**src/rtl/ntt_pkg.sv**
```systemverilog
// ntt_pkg
//   Shared definitions for the NTT datapath: the scheduler state encoding,
//   default transform geometry and a helper that sizes the stage index.
//   Imported by ntt_addr_gen, ntt_stage_scheduler and the butterfly/top.
package ntt_pkg;

  localparam int NTT_N      = 256;
  localparam int NTT_LOGN   = 8;
  localparam int NTT_ADDR_W = 8;
  localparam int NTT_RD_LAT = 1;

  typedef enum logic [1:0] {
    IDLE  = 2'd0,
    RUN   = 2'd1,
    DRAIN = 2'd2,
    DONE  = 2'd3
  } ntt_state_e;

  // Width of the stage index: clog2(LOGN), but never narrower than one bit.
  function automatic int stage_width(input int logn);
    return (logn > 1) ? $clog2(logn) : 1;
  endfunction

endpackage

```
**src/rtl/ntt_addr_gen.sv**
```systemverilog
// ntt_addr_gen
//   Combinational address generator for one radix-2 butterfly.
//   Maps (bf_cnt, stage) to the two operand addresses and the twiddle index.
// Ports
//   bf_cnt       in   ADDR_W-1  butterfly number within the stage (0..N/2-1)
//   stage        in   SW        current stage (0..LOGN-1)
//   addr_a       out  ADDR_W    upper-wing address
//   addr_b       out  ADDR_W    lower-wing address (addr_a + span)
//   twiddle_idx  out  ADDR_W-1  twiddle ROM index
module ntt_addr_gen
  import ntt_pkg::*;
#(
  parameter int N      = NTT_N,
  parameter int LOGN   = NTT_LOGN,
  parameter int ADDR_W = NTT_ADDR_W,
  localparam int SW    = stage_width(LOGN)
) (
  input  logic [ADDR_W-2:0] bf_cnt,
  input  logic [SW-1:0]     stage,
  output logic [ADDR_W-1:0] addr_a,
  output logic [ADDR_W-1:0] addr_b,
  output logic [ADDR_W-2:0] twiddle_idx
);

  logic [ADDR_W-1:0] bf_ext;
  logic [ADDR_W-1:0] span;
  logic [ADDR_W-1:0] mask;
  logic [ADDR_W-1:0] hi;

  // The butterfly count splits into a group number (upper bits) and an
  // offset inside the group (lower bits, below span). The group number is
  // moved up one bit to skip over the lower wing of each group, the offset
  // stays in place, and the lower wing sits exactly span words further on.
  // The twiddle exponent is the in-group offset scaled by 2^stage.
  always_comb begin
    bf_ext      = {1'b0, bf_cnt};
    span        = ADDR_W'(N >> (int'(stage) + 1));
    mask        = span - ADDR_W'(1);
    hi          = (bf_ext >> (LOGN - 1 - int'(stage))) << (LOGN - int'(stage));
    addr_a      = hi | (bf_ext & mask);
    addr_b      = addr_a + span;
    twiddle_idx = (bf_cnt & mask[ADDR_W-2:0]) << stage;
  end

endmodule

```
**src/rtl/ntt_stage_scheduler.sv**
```systemverilog
// ntt_stage_scheduler
//   Sequences one in-place radix-2 NTT over an N-word coefficient RAM with a
//   single butterfly unit: LOGN stages of N/2 butterflies, one per cycle,
//   with RD_LAT bubble cycles after each stage so the last write-back of a
//   stage lands before the first read of the next one.
// Ports
//   clk, rst          clock, asynchronous active-high reset
//   start             one-cycle transform request, dropped while busy
//   busy              high from the cycle after start acceptance until done
//   done              one-cycle pulse after the final write-back
//   stage             current stage index
//   rd_en             read strobe for both RAM ports
//   rd_addr_a/b       upper/lower-wing read addresses
//   twiddle_idx       twiddle ROM index, valid with rd_en
//   bf_enable         butterfly enable, aligned with RAM read data
//   wr_en             write strobe for both RAM ports
//   wr_addr_a/b       write-back addresses, rd addresses delayed RD_LAT cycles
module ntt_stage_scheduler
  import ntt_pkg::*;
#(
  parameter int N      = NTT_N,
  parameter int LOGN   = NTT_LOGN,
  parameter int ADDR_W = NTT_ADDR_W,
  parameter int RD_LAT = NTT_RD_LAT,
  localparam int SW    = stage_width(LOGN)
) (
  input  logic              clk,
  input  logic              rst,
  input  logic              start,
  output logic              busy,
  output logic              done,
  output logic [SW-1:0]     stage,
  output logic              rd_en,
  output logic [ADDR_W-1:0] rd_addr_a,
  output logic [ADDR_W-1:0] rd_addr_b,
  output logic [ADDR_W-2:0] twiddle_idx,
  output logic              bf_enable,
  output logic              wr_en,
  output logic [ADDR_W-1:0] wr_addr_a,
  output logic [ADDR_W-1:0] wr_addr_b
);

  ntt_state_e        state;
  logic [ADDR_W-2:0] bf_cnt;
  logic [1:0]        drain_cnt;

  logic [ADDR_W-1:0] gen_addr_a;
  logic [ADDR_W-1:0] gen_addr_b;
  logic [ADDR_W-2:0] gen_twiddle;

  logic [ADDR_W-1:0] sr_a [RD_LAT];
  logic [ADDR_W-1:0] sr_b [RD_LAT];
  logic [RD_LAT-1:0] sr_en;

  ntt_addr_gen #(
    .N      (N),
    .LOGN   (LOGN),
    .ADDR_W (ADDR_W)
  ) u_addr_gen (
    .bf_cnt      (bf_cnt),
    .stage       (stage),
    .addr_a      (gen_addr_a),
    .addr_b      (gen_addr_b),
    .twiddle_idx (gen_twiddle)
  );

  // Read-side addresses are only meaningful while reading; holding them at
  // zero otherwise keeps the RAM/ROM inputs quiet and the write pipe clean.
  assign rd_addr_a   = rd_en ? gen_addr_a  : '0;
  assign rd_addr_b   = rd_en ? gen_addr_b  : '0;
  assign twiddle_idx = rd_en ? gen_twiddle : '0;

  // Main sequencer. busy, done and rd_en are registered alongside the state
  // so they change exactly with it. RUN walks bf_cnt through one stage and
  // wraps it to zero on the last butterfly; DRAIN idles the read port for
  // RD_LAT cycles, then either opens the next stage or finishes. A start
  // arriving anywhere but IDLE (including the DONE cycle) is simply ignored.
  always_ff @(posedge clk or posedge rst) begin
    if (rst) begin
      state     <= IDLE;
      bf_cnt    <= '0;
      stage     <= '0;
      drain_cnt <= '0;
      busy      <= 1'b0;
      done      <= 1'b0;
      rd_en     <= 1'b0;
    end else begin
      case (state)
        IDLE: begin
          if (start) begin
            state  <= RUN;
            bf_cnt <= '0;
            stage  <= '0;
            busy   <= 1'b1;
            rd_en  <= 1'b1;
          end
        end
        RUN: begin
          if (bf_cnt == '1) begin
            state     <= DRAIN;
            bf_cnt    <= '0;
            drain_cnt <= '0;
            rd_en     <= 1'b0;
          end else begin
            bf_cnt <= bf_cnt + 1'b1;
          end
        end
        DRAIN: begin
          if (drain_cnt == 2'(RD_LAT - 1)) begin
            if (stage == SW'(LOGN - 1)) begin
              state <= DONE;
              done  <= 1'b1;
            end else begin
              state <= RUN;
              stage <= stage + 1'b1;
              rd_en <= 1'b1;
            end
          end else begin
            drain_cnt <= drain_cnt + 1'b1;
          end
        end
        DONE: begin
          state <= IDLE;
          stage <= '0;
          busy  <= 1'b0;
          done  <= 1'b0;
        end
        default: begin
          state <= IDLE;
        end
      endcase
    end
  end

  // Write-back pipe: the read addresses and strobe are delayed by the RAM
  // read latency so the butterfly results are written back to exactly the
  // words they were read from. Reset empties the pipe, so an aborted
  // transform issues no further writes.
  always_ff @(posedge clk or posedge rst) begin
    if (rst) begin
      for (int i = 0; i < RD_LAT; i++) begin
        sr_a[i] <= '0;
        sr_b[i] <= '0;
      end
      sr_en <= '0;
    end else begin
      sr_a[0]  <= rd_addr_a;
      sr_b[0]  <= rd_addr_b;
      sr_en[0] <= rd_en;
      for (int i = 1; i < RD_LAT; i++) begin
        sr_a[i]  <= sr_a[i-1];
        sr_b[i]  <= sr_b[i-1];
        sr_en[i] <= sr_en[i-1];
      end
    end
  end

  assign wr_en     = sr_en[RD_LAT-1];
  assign wr_addr_a = sr_a[RD_LAT-1];
  assign wr_addr_b = sr_b[RD_LAT-1];
  assign bf_enable = wr_en;

endmodule
```
**config.mk**
```make
export PLATFORM = ihp-sg13g2
export DESIGN_NAME = ntt_stage_scheduler
export DESIGN_NICKNAME = d
export VERILOG_FILES = /design/src/rtl/ntt_pkg.sv /design/src/rtl/ntt_addr_gen.sv /design/src/rtl/ntt_stage_scheduler.sv
export SDC_FILE = /design/constraint.sdc
export NUM_CORES = 1
export LEC_CHECK = 0
export ABC_AREA = 0
export BUFFER_PORTS_ARGS = -buffer_cell sg13g2_buf_2
export CAP_MARGIN = 20
export CELL_PAD_IN_SITES_DETAIL_PLACEMENT = 1
export CELL_PAD_IN_SITES_GLOBAL_PLACEMENT = 1
export CORE_AREA = 20 20 107 110
export CTS_BUF_LIST = sg13g2_buf_2 sg13g2_buf_4 sg13g2_buf_8
export CTS_CLUSTER_SIZE = 7
export DETAILED_ROUTE_END_ITERATION = 12
export DIE_AREA = 0 0 127 130
export PLACE_DENSITY_LB_ADDON = 0.3
export SYNTH_ARGS = -nofsm -noshare
export SYNTH_HDL_FRONTEND = slang
export SYNTH_SLANG_ARGS = --single-unit
```
**constraint.sdc**
```tcl
create_clock -name clk -period 2.8 [get_ports clk]
set_clock_uncertainty 0.2 [all_clocks]
set_input_delay 0.14 -clock clk [delete_from_list [all_inputs] [get_ports clk]]
set_output_delay 0.14 -clock clk [all_outputs]
set_load 0.01 [all_outputs]
```
==> results by group, run 1 <==
Logic synthesis
  • Synthesized Nets: 218
  • Post-synth cell types: 27
  • Synth Instances: 215
  • Mapped Area: about 3400 um^2
  • Register area share after synthesis: 49.71%
  • Syn avg cell area: 15.59 um^2
  • Post-synthesis register bit count: 34
  • Yosys warnings: 1
  • Main synth FF type: dfrbpq_1

CTS
  • Clk buf depth: 2
  • Worst-Skew Late Latency: 0.23 ns
  • CTS tree: done
  • CTS Sinks: 34
  • CTS Buf Count: 9
  • Clk root buf: buf_4
  • CTS resizes: 0
  • Post-CTS setup buffer count: 0
  • Cts hold-fix bufs: 1
  • CTS H-tree lvls: 3
  • Worst-path clk slew: around 0.050 ns

Cells and area
  • Reg area: 1666 um^2
  • Most frequent cells in the layout: 49 x buf_2, 34 x dfrbpq_1, 26 x inv_1, 26 x buf_1, 23 x nor2_1
  • Total Nets Final: approximately 290
  • Footprint of the multi-input gates: around 1400 um^2
  • Commonest non-fill, non-tap cell in the layout: buf_2
  • Proportion of layout cells with a drive suffix above 1: about a fifth
  • # diodes: 0
  • Non-Filler Instances: around 290
  • Filler cells: 542
  • Area Growth Syn to Fin: 19.06%
  • Final Util: a little over half

Setup path
  • Worst r2r dst: stage[2]
  • Max Fanout on Critical Path: 7
  • Startpoint types: register
  • Worst Setup End Kind: primary output
  • Critical path type: reg2out
  • Req. time, crit path: approximately 2.5 ns
  • Critical R2R Launch: stage[1]
  • Reg2reg path depth: 7
  • WP data arrival: about 1.5 ns
  • Reg2Reg Setup Slack: between 1 and 1.5 ns

Floorplanning
  • Tapcells: 0
  • Die ar.: approximately 17,000 um^2
  • Initial Utilization: 44.61%
  • Row cnt: 23
  • I/O pin cnt: 50
  • Die width: 127 um
  • Chip height: 130 um
  • Core footprint: between 7000 and 8000 um^2

GRT
  • GRT Total Usage: 6.214%
  • GRT overflow: 0
  • Initial antenna violation count: 0
  • Vias in the first global route: 1,752
  • Largest net degree at the start of global routing: 9
  • First-pass GRT wire length: around 12,000 um

Power and ir drop
  • Clock power share: 27.6%
  • Pwr dens: approximately 220 nW/um^2
  • P_leak: 208.6 nW
  • Comb power frac: approximately 1.1%
  • Net Sw Power: 0.1289 mW
  • Power, Total: 0.8919 mW
  • Peak VDD IR: 1758 uV
  • Seq pwr share: 71.3%
  • Sw frac: 14.46%
  • Internal power: 0.7628 mW

STA
  • Min Tclk post-route: 1.799 ns
  • Worst slew margin: 85.01%
  • Hold Vio Cnt, Final: 0
  • Max-fanout violation count: 0
  • Final Max Tran Viols: 0
  • F_max: 0.5558 GHz
  • Setup_tns: 0 ns
  • Worst-Margin Slew: 0.3759 ns
  • Tcrit/Tclk final: 64.26%
  • Final setup violating endpoints: 0
  • RSZ-0062 raised after global routing: false

Routing
  • # DRC: 0
  • Drt first pass iters: 4
  • Vias/cell: 5.986
  • Top Metal Used: Metal4
  • Metal4 routed wirelength: 107 um
  • Wire length per cell: 25.90 um
  • Total number of vias: 1,718
  • Iteration-0 DRC count of the detailed router: 83
  • Routed wl Metal3: between 3000 and 4000 um
  • Metal2 wire length: 4222 um
  • Routed WL: 7434 um
  • Detail Route Antenna Nets: 0

Placed design
  • DP HPWL: 5829 um
  • DP Cell Count: 271
  • Buffers on Ports: 49
  • Final GP Congestion: 0.4748

Outcome
  • Status: completed

Worst hold path
  • Type of the tightest min-delay check: in2async

Run
  • Max cap viols: 0
## routing by layer
layer / track usage [%] / vias to the layer above
Metal5: 0 / -
Metal4: 0 / 0
Metal3: 9.291 / 22
Metal2: 16.33 / 790
Metal1: - / 906
## cell usage after synthesis (all sizes together), types with 4 or more instances
master | count | share of area, %
a22oi | 12 | 3.9
nand2 | 16 | 3.5
o21ai | 17 | 4.6
nor2 | 23 | 5.0
nand4 | 4 | 1.3
inv | 20 | 3.2
nand3 | 11 | 3.0
mux2 | 9 | 4.9
buf | 19 | 5.2
a21oi | 20 | 5.4
nor3 | 8 | 2.2
nand2b | 4 | 1.1
dfrbpq | 34 | 50
## state kept, by name (all words and copies together) (netlist names)
register and count:
bf_cnt 7, bf_enable 1, busy 1, done 1, drain_cnt 2, rd_en 1, stage 3, state 2
wr_addr_a 8, wr_addr_b 8
## worst max-delay path by stage
| stage | startpoint | to | cells past startpoint |
|---|---|---|---|
| after floorplan | rst | bf_cnt[0] | 1 |
| after global placement | stage[1] | twiddle_idx[5] | 7 |
| after detailed placement | stage[1] | twiddle_idx[6] | 8 |
| after CTS | stage[1] | twiddle_idx[6] | 8 |
| after global routing | stage[1] | twiddle_idx[6] | 8 |
| final | stage[1] | twiddle_idx[6] | 8 |
## power groups by stage
stage | logic, mW | registers (mW) | clock network, mW
floorplan | 0.00538 | 0.643 | 0
global placement | 0.00952 | 0.643 | 0
detailed placement | 0.00962 | 0.643 | 0
CTS | 0.0105 | 0.636 | 0.253
global route | 0.0115 | 0.635 | 0.270
finish | 0.0102 | 0.636 | 0.246
## through the flow
stage	area [um^2]	hold slack, ns	worst slack [ns]
6_report	3990	0.08224	1.001
2_1_floorplan	3351	0.02574	1.663
3_3_place_gp	3810	0.08263	1.310
3_5_place_dp	3810	0.09242	1.263
4_1_cts	3990	0.08005	0.9963
5_1_grt	3990	0.09153	0.8363
## area by class of cell
class,count,share of cell area [%]
Sequential cell,34,41.75
Multi-Input combinational cell,142,35.15
Timing Repair Buffer,76,16.28
Clock buffer,9,3.274
Inverter,20,2.729
Clock inverter,6,0.8186
## logic make-up after synthesis
family / after synthesis / share of synthesized area, %
compound gates: 51 / 14.72
buf+inv: 39 / 8.447
simple gates: 81 / 21.12
flops: 34 / 49.71
mux: 10 / 6.011
## worst max-delay path, stage by stage, from the launching register on
cell and delay [ns]:
dfrbpq_1 0.23, buf_1 0.15, buf_1 0.15, buf_1 0.19, inv_1 0.15, nand3_1 0.09
nand3_1 0.08, and3_1 0.10, buf_2 0.08
Note: power is estimated with default switching activity, not from simulation.
==> run 2, diff against run 1 <==
- ABC_AREA: 0 -> 1
- CORE_AREA: 20 20 107 110 -> 20 20 115 118
- DIE_AREA: 0 0 127 130 -> 0 0 135 138
- clock period: 2.8 -> 1.8 ns (I/O delays scaled with it)
==> results by group, run 2 <==
STA
  • Tcrit/Tclk final: 97.09%
  • Final setup violating endpoints: 0 (unchanged)
  • Max-fanout violation count: 0 (unchanged)
  • Worst-Margin Slew: 0.3697 ns (-0.006229 ns)
  • F_max: about 0.57 GHz
  • Min Tclk post-route: 1.748 ns
  • Worst slew margin: 85.26% (+0.25 points)
  • Final Max Tran Viols: 0 (unchanged)
  • Hold Vio Cnt, Final: 0 (unchanged)
  • Setup_tns: 0 ns (unchanged)
  • RSZ-0062 raised after global routing: true

Routing
  • Total number of vias: 2,129 (+24%)
  • Routed WL: 9521 um (+28%)
  • Vias/cell: 5.770 (-3.6%)
  • Iteration-0 DRC count of the detailed router: 77 (-7.2%)
  • Detail Route Antenna Nets: 0 (unchanged)
  • Drt first pass iters: 4 (unchanged)
  • Wire length per cell: 25.80 um (-0.39%)
  • # DRC: 0 (unchanged)

Worst hold path
  • Hold path depth: 5
  • Type of the tightest min-delay check: in2reg
  • Hold Startpoint: start

Logic synthesis
  • Yosys top cell area share: 44.70% (-5.0 points)
  • Post-synth cell types: 25 (-7.4%)
  • Syn avg cell area: 13.55 um^2 (-13%)
  • Register area share after synthesis: 44.70% (-5.0 points)
  • Mapped Area: 3727 um^2 (+11%)
  • Count leader, synth: nand2_1
  • Yosys warnings: 1 (unchanged)
  • Post-synth top area cell: dfrbpq_1
  • Synthesized Nets: 278 (+28%)
  • Synth Instances: 275 (+28%)
  • Post-synthesis register bit count: 34 (unchanged)
  • Area contributors post-synth: dfrbpq_1 45%, nand2_1 12%, nor2_1 6.0%
  • Main synth FF type: dfrbpq_1
  • Post-synth top cells: 62 x nand2_1, 39 x inv_1, 34 x dfrbpq_1

GRT
  • GRT Total Usage: 6.802% (+0.59 points)
  • Largest net degree at the start of global routing: 9 (unchanged)
  • First-pass GRT wire length: 13,960 um (+20%)
  • Initial antenna violation count: 0 (unchanged)
  • Vias in the first global route: 2,076 (+18%)
  • GRT overflow: 0 (unchanged)

Floorplanning
  • Chip height: 138 um (+6.2%)
  • I/O pin cnt: 50 (unchanged)
  • Row cnt: 25 (+8.7%)
  • Initial Utilization: 41.71% (-2.9 points)
  • Die ar.: 18,630 um^2 (+13%)
  • Tapcells: 0 (unchanged)
  • Core footprint: 8936 um^2 (+19%)
  • Die width: 135 um (+6.3%)

Cells and area
  • Final instance area: 4647 um^2 (+16%)
  • Area Growth Syn to Fin: 24.68%
  • Most frequent cells in the layout: 51 x buf_2, 50 x nand2_1, 43 x inv_1
  • Total Nets Final: 368 (+29%)
  • Proportion of layout cells with a drive suffix above 1: 30.89% (+11 points)
  • # diodes: 0 (unchanged)
  • Filler cells: 672 (+24%)
  • Commonest non-fill, non-tap cell in the layout: buf_2
  • Reg area: 1671 um^2 (+0.33%)
  • Final Util: 52.00% (-1.1 points)
  • Footprint of the multi-input gates: 1718 um^2 (+23%)

Setup path
  • Reg2Reg Setup Slack: 0.28 ns (-1.03 ns)
  • WP data arrival: 1.46 ns (about the same)
  • Startpoint types: register
  • Crit. Startpoint: stage[0]
  • Reg2reg path depth: 13 (+6)
  • Critical path type: reg2out
  • Max Fanout on Critical Path: 7 (unchanged)
  • Critical R2R Launch: stage[0]
  • Req. time, crit path: 1.51 ns (-0.95 ns)
  • Worst Setup End Kind: primary output

Run
  • Max cap viols: 0 (unchanged)

Placed design
  • DP HPWL: 7514 um (+29%)
  • Area after DPL: 4150 um^2 (+8.9%)
  • Final GP Congestion: 0.4847 (+2.1%)
  • Buffers on Ports: 49 (unchanged)

CTS
  • CTS H-tree lvls: 3 (unchanged)
  • CTS Buf Count: 9 (unchanged)
  • CTS Sinks: 34 (unchanged)
  • Clk root buf: buf_4
  • Worst-path clk slew: 0.04 ns (about the same)
  • Worst-Skew Late Latency: 0.23 ns (about the same)
  • CTS tree: done
  • Clk buf depth: 2 (unchanged)

Power and ir drop
  • Peak VDD IR: 5410 uV (+210%)
  • P_leak: 252.3 nW (+21%)
  • Pwr dens: 756.9 nW/um^2 (+240%)

Outcome
  • Status: completed
-- run 2: cell count changes after synthesis, sizes merged, moves of 3 or more --
cell | previous run | this run
a22oi | 12 | 5
buf | 19 | 6
inv | 20 | 44
mux2 | 9 | 0
nand2 | 16 | 72
nand2b | 4 | 0
nand3 | 11 | 21
nand3b | 3 | 0
nor2 | 23 | 36
nor3 | 8 | 11
o21ai | 17 | 12
-- run 2: timing repair --
| action | 4_1_cts | 5_1_grt |
|---|---|---|
| setup buffers | 4 | 15 |
| setup endpoints to repair | 13 | 15 |
| gates resized for setup | 3 | 33 |
| hold buffers | 1 | 0 |
| pin swaps | 1 | 13 |
| hold endpoints to repair | 4 | 0 |
-- run 2: metal layers --
layer / vias to the layer above / track usage [%] / wire [um]
Metal1: 1091 / - / -
Metal2: 990 / 17.84 / 5128
Metal3: 48 / 10.09 / 4003
Metal4: 0 / 0.1234 / 389
Metal5: - / 0 / 0
-- run 2: worst paths after layout --
check	to
max	rd_addr_b[6]
min	stage[2]
max reg2reg	wr_addr_b[6]
min reg2reg	bf_enable
max in group asynchronous	wr_addr_a[3]
min in group asynchronous	bf_enable
-- run 2: cells by family (layout without fill, tap and decap cells) --
| family | after synthesis | in the layout | synth area share, % |
|---|---|---|---|
| xor gates and xnor gates | 1 | 1 | 0.3895 |
| buffers and inverters | 50 | 144 | 11.00 |
| DFF | 34 | 34 | 44.70 |
| AOI/OAI and AO/OA | 43 | 43 | 11.14 |
| and+or+nand+nor | 147 | 147 | 32.77 |
-- run 2: worst max-delay path: stages (launching register included) --
cell	delay, ns
dfrbpq_2	0.26
inv_8	0.05
buf_8	0.08
nor2_2	0.06
o21ai_1	0.11
nand2_1	0.07
nor2_1	0.04
o21ai_1	0.13
nor2_1	0.07
nor2b_1	0.10
nand2_2	0.07
nand2_2	0.05
nand2_2	0.07
buf_8	0.09
-- run 2: where the power goes --
part / internal [mW] / total, mW / switching (mW)
Clock: 0.193 / 0.385 / 0.191
Combinational: 0.646 / 1.62 / 0.977
Sequential: 1.37 / 1.51 / 0.134
-- run 2: cell type report --
class	count	share of cell area, %
multi-input combinational	191	36.98
sequential	34	35.96
timing repair buffer	85	17.73
inverter	44	5.818
clock buffer	9	2.811
clock inverter	6	0.7029
-- run 2: metrics by stage --
stage          cells  hold slack (ns)  worst slack, ns  power (mW)
6_report         369          0.01820          0.05235       3.517
5_1_grt          369          0.01557         -0.08170       3.749
4_1_cts          354         0.001958          0.02452       3.355
3_5_place_dp     334          0.05470           0.1586       2.934
3_3_place_gp     334          0.05273           0.1403       2.911
2_1_floorplan    275          0.04535           0.4016       2.373
